File: src/rtl/round_timer_ctrl.sv
// Round countdown sequencer: loads a seconds preset, gates the interval timer, counts its ticks down to zero.
// All outputs registered, one cycle after the sampled command/tick; no backpressure, commands are single-cycle pulses.
module round_timer_ctrl #(
  parameter int SECS_W    = 8,
  parameter int MAX_SECS  = 255,
  parameter int WARN_SECS = 10
) (
  input  logic              clk,
  input  logic              reset_n,
  input  logic              start,
  input  logic              pause,
  input  logic              resume,
  input  logic              abort,
  input  logic [SECS_W-1:0] load_secs,
  input  logic              tick,
  output logic              timer_reset_n,
  output logic [SECS_W-1:0] remaining,
  output logic              busy,
  output logic              paused,
  output logic              warn,
  output logic              expired,
  output logic              done
);

  localparam logic [1:0] S_IDLE  = 2'd0;
  localparam logic [1:0] S_RUN   = 2'd1;
  localparam logic [1:0] S_PAUSE = 2'd2;
  localparam logic [1:0] S_DONE  = 2'd3;

  localparam logic [SECS_W-1:0] MAX_V  = SECS_W'(MAX_SECS);
  localparam logic [SECS_W-1:0] WARN_V = SECS_W'(WARN_SECS);
  localparam logic [SECS_W-1:0] ONE_V  = SECS_W'(1);

  logic [1:0]        state;
  logic [1:0]        state_nx;
  logic [SECS_W-1:0] rem_nx;
  logic [SECS_W-1:0] preset;
  logic              exp_nx;
  logic              start_acc;
  logic              busy_nx;

  always_comb begin
    preset = (load_secs > MAX_V) ? MAX_V : load_secs;
  end

  always_comb begin
    state_nx  = state;
    rem_nx    = remaining;
    exp_nx    = 1'b0;
    start_acc = 1'b0;
    if (abort) begin
      state_nx = S_IDLE;
      rem_nx   = '0;
    end else if (start) begin
      // A start always restarts the interval timer, even when already running.
      start_acc = 1'b1;
      if (preset == '0) begin
        state_nx = S_DONE;
        rem_nx   = '0;
        exp_nx   = 1'b1;
      end else begin
        state_nx = S_RUN;
        rem_nx   = preset;
      end
    end else begin
      case (state)
        S_RUN: begin
          if (tick && (remaining <= ONE_V)) begin
            state_nx = S_DONE;
            rem_nx   = '0;
            exp_nx   = 1'b1;
          end else begin
            if (tick) rem_nx = remaining - ONE_V;
            if (pause) state_nx = S_PAUSE;
          end
        end
        S_PAUSE: begin
          if (resume) state_nx = S_RUN;
        end
        default: begin
        end
      endcase
    end
  end

  always_comb begin
    busy_nx = (state_nx == S_RUN) || (state_nx == S_PAUSE);
  end

  always_ff @(posedge clk or negedge reset_n) begin
    if (!reset_n) begin
      state         <= S_IDLE;
      remaining     <= '0;
      expired       <= 1'b0;
      timer_reset_n <= 1'b0;
      busy          <= 1'b0;
      paused        <= 1'b0;
      warn          <= 1'b0;
      done          <= 1'b0;
    end else begin
      state         <= state_nx;
      remaining     <= rem_nx;
      expired       <= exp_nx;
      timer_reset_n <= (state_nx == S_RUN) && !start_acc;
      busy          <= busy_nx;
      paused        <= (state_nx == S_PAUSE);
      warn          <= busy_nx && (rem_nx != '0) && (rem_nx <= WARN_V);
      done          <= (state_nx == S_DONE);
    end
  end

endmodule

File: config.mk
export PLATFORM = asap7
export DESIGN_NAME = round_timer_ctrl
export DESIGN_NICKNAME = d
export VERILOG_FILES = /design/src/rtl/round_timer_ctrl.sv
export SDC_FILE = /design/constraint.sdc
export NUM_CORES = 1
export LEC_CHECK = 0
export ABC_AREA = 0
export BUFFER_PORTS_ARGS = -buffer_cell BUFx2_ASAP7_75t_R
export CAP_MARGIN = 30
export CELL_PAD_IN_SITES_DETAIL_PLACEMENT = 0
export CELL_PAD_IN_SITES_GLOBAL_PLACEMENT = 1
export CORE_MARGIN = 1.5
export CORE_UTILIZATION = 38
export CORNER = WC
export DETAILED_ROUTE_END_ITERATION = 7
export GPL_ROUTABILITY_DRIVEN = 0
export PLACE_DENSITY = 0.73
export REMOVE_ABC_BUFFERS = 1
export SYNTH_ARGS = -nofsm -noshare
export SYNTH_HDL_FRONTEND = slang
export SYNTH_SLANG_ARGS = --single-unit
File: constraint.sdc
# times in ps, capacitances in fF
create_clock -name clk -period 430 [get_ports clk]
set_input_delay 43 -clock clk [delete_from_list [all_inputs] [get_ports clk]]
set_output_delay 43 -clock clk [all_outputs]
set_load 5 [all_outputs]
==> summary.md <==
| Metric | Value |
|---|---|
| Detailed Route WL | 399 µm |
| Share of cells above drive strength 1 | 46.4% |
| Maximum vdd drop | 1.23 mV |
| P_leak | 235 nW |
| Setup crit start kind | register |
| Max Transition Viols Final | 0 |
| Vias | 1433 |
| Total core area | 40.6 µm² |
| Hold Fails Final Rpt | 0 |
| Crit end category | register |
| Status | finished, violations left |
| Total global routing track utilization | 5.62% |
| DIE AREA | 91.1 µm² |
| Worst slew margin | 65.2% |
| Clock Tree Buf Depth | 2 |
| Worst-Margin Slew | 111 ps |
| DRC Markers | 0 |
| Yosys cell types | 36 |
| Multi-input gate area | 8.97 µm² |
| Net switching power | 0.0312 mW |
| Routed wl M4 | 30 µm |
| Final setup margin | -18.4 ps |
| Total grt overflow | 0 |
| Post-DP HPWL | 330 µm |
| Synthesis warning total | 1 |
| Storage cell area | 6.07 µm² |
| Req. time, crit path | 469 ps |
| Initial core utilization | 40.1% |
| WL/cell | 1.65 µm |
| Kind of critical path | reg2reg |
| Cell Pwr Density | 3630 nW/µm² |
| F_max | 2.23 GHz |
| Final core utilization | 56.8% |
| Die Width | 9.55 µm |
| I/O pin cnt | 29 |
| N_diodes | 0 |
| Unrepaired setup endpoints after global routing | yes |
| Crit share post-route | 104% |
| Sw Ratio | 37.3% |
| Vias in the first global route | 1333 |
| Die Height | 9.55 µm |
| Register share of total power | 30.7% |
| H-tree levels | 1 |
| Seq/Total Area, Yosys | 37.2% |
| Clock sink count | 16 |
| Layout net count | 212 |
| Port-buffer cells | 28 |
| Hold slack | 3.83 ps |
| CTS Buf Count | 3 |
| Final-layout fill cell count | 242 |
| Vias per cell | 5.92 |
| Synthesized flop and latch total | 16 |
| Final setup skew | 5.92 ps |
| Synth Cell Area | 16.3 µm² |
| Place WS | -19.3 ps |
| Initial DRT Pass Iterations | 3 |
| First-pass GRT wire length | 634 µm |
| Row cnt | 23 |
| Max Cap Viol | 0 |
| Worst path arrival time | 487 ps |
| Mean Syn Cell Area | 0.137 µm² |
| Internal Power | 0.0523 mW |
| Clk slew on worst S/H paths | 47 ps |
| Logic pwr share | 41.8% |
| Worst skew pair latency | 66 ps |
| Root Driver | BUFx2 |
| Final min period | 448 ps |
| Antenna viol nets, final | 0 |
| Routed M3 length | 186 µm |
| Failing checks | setup timing |
| Mapped Cells | 119 |
| Initial drt markers | 33 |
| # setup viols final | 1 |
| Clock power frac | 27.5% |
| CTS tree | done |
| M2 Wirelength | 162 µm |
| Area grow syn2layout | 41.6% |
| Largest net degree at the start of global routing | 17 |
| CP Max Fanout | 3 |
| Hold Path Class | in2async |
==> worst max-delay path: stages (launching register included) <==
cell and delay [ps]:
DFFASRHQNx1 105, BUFx3 43, BUFx6f 28, INVx2 10, AND4x1 23, OR4x1 72
OA211x2 68, NAND3x1 20, AND4x2 53
==> through the flow <==
step	power, mW	TNS (ps)	cells	area [µm²]
after floorplan	0.0469	-26.8	131	16.6
after global placement	0.0599	-16.5	234	22.2
after detailed placement	0.0601	-19.3	234	22.2
after CTS	0.0844	-15.0	242	23.1
after global routing	0.0870	-29.1	242	23.1
final	0.0837	-18.4	242	23.1
==> final cells by class <==
class,count,share of cell area (%)
multi-input combinational,78,38.9
tie,16,3.03
sequential,16,26.3
timing repair buffer,61,20.2
clock buffer,4,1.71
tap,46,5.82
inverter,21,4.11
==> cells by family after synthesis <==
family | count (synthesis) | synth area share (%)
and+or+nand+nor | 48 | 29.9
other | 1 | 0.269
xor gates and xnor gates | 5 | 4.92
AOI/OAI and AO/OA | 25 | 19.9
buffers and inverters | 24 | 7.79
DFF | 16 | 37.2
==> state kept, by name, indices dropped and copies added (netlist names) <==
register       cells
done               1
paused             1
timer_reset_n      1
remaining          8
expired            1
state              2
warn               1
busy               1
==> power groups by stage <==
stage	registers, mW	logic [mW]	clock network [mW]
finish	0.0257	0.0350	0.0230
CTS	0.0257	0.0350	0.0237
floorplan	0.0271	0.0198	0
global route	0.0258	0.0366	0.0246
global placement	0.0265	0.0334	0
detailed placement	0.0266	0.0336	0
==> layer usage <==
layer  vias to the layer above  GRT usage, %  part of all wire (%)
M3                          85          10.8                    47
M1                         557             -                     -
M2                         773          12.6                    41
M7                           -             0                     0
M5                           0          2.65                   5.0
M4                          18          1.37                   7.5
M6                           0             0                     0
==> synth_stat cells, drive strengths merged <==
| cell | n | area share [%] |
|---|---|---|
| INV | 21 | 5.7 |
| NOR2 | 6 | 3.6 |
| AO22 | 3 | 2.5 |
| AOI22 | 1 | 0.90 |
| XNOR2 | 5 | 4.9 |
| AO221 | 1 | 0.90 |
| OR3 | 4 | 2.2 |
| DFFASRHQN | 16 | 37 |
| AND2 | 5 | 2.7 |
| BUF | 3 | 2.1 |
| OA31 | 2 | 2.7 |
| OR4 | 5 | 3.1 |
| TIEHI | 1 | 0.27 |
| NAND2 | 9 | 4.8 |
| OA211 | 2 | 1.4 |
| NOR3 | 1 | 0.98 |
| OA21 | 2 | 1.3 |
| AND5 | 5 | 3.6 |
| AO32 | 1 | 0.72 |
| AOI211 | 1 | 1.1 |
| AO21 | 5 | 2.7 |
| AOI21 | 4 | 2.9 |
| AO211 | 1 | 1.4 |
| NAND3 | 1 | 0.98 |
| OAI21 | 2 | 1.4 |
| AND4 | 7 | 4.5 |
| OR2 | 1 | 0.54 |
| AND3 | 4 | 2.9 |
==> worst paths after layout <==
| check | start | to | slack [ps] | depth (start not counted) |
|---|---|---|---|---|
| max in group asynchronous | reset_n | done | 393 | 2 |
| max reg2reg | remaining[1] | warn | -18 | 8 |
| min | reset_n | remaining[2] | 4 | 2 |
| min in group clk | load_secs[7] | remaining[7] | 8 | 3 |
| max | remaining[1] | warn | -18 | 8 |
| min reg2reg | remaining[7] | remaining[7] | 165 | 4 |
==> timing repair <==
action | CTS | global route
setup endpoints to repair | 1 | 1
hold buffers | 1 | 0
pin swaps | 9 | 1
gates resized for setup | 4 | 0
hold endpoints to repair | 16 | 0
setup buffers | 3 | 0
==> placed cells by master, fill, tap and decap left out, types with 2 or more instances in the layout <==
cell type	n
XNOR2x2	5
AND3x1	3
BUFx3	4
NAND2x1	8
OA21x2	2
AND5x1	5
INVx2	2
BUFx2	58
AO22x1	2
AND2x2	5
AOI21x1	4
OAI21x1	2
AND4x1	6
DFFASRHQNx1	16
OA31x2	2
TIEHIx1	16
BUFx6f	2
OA211x2	2
AO21x1	5
OR4x1	5
INVx1	19
OR3x1	3
NOR2x1	5
No activity file was read; power rests on OpenSTA's default activity.
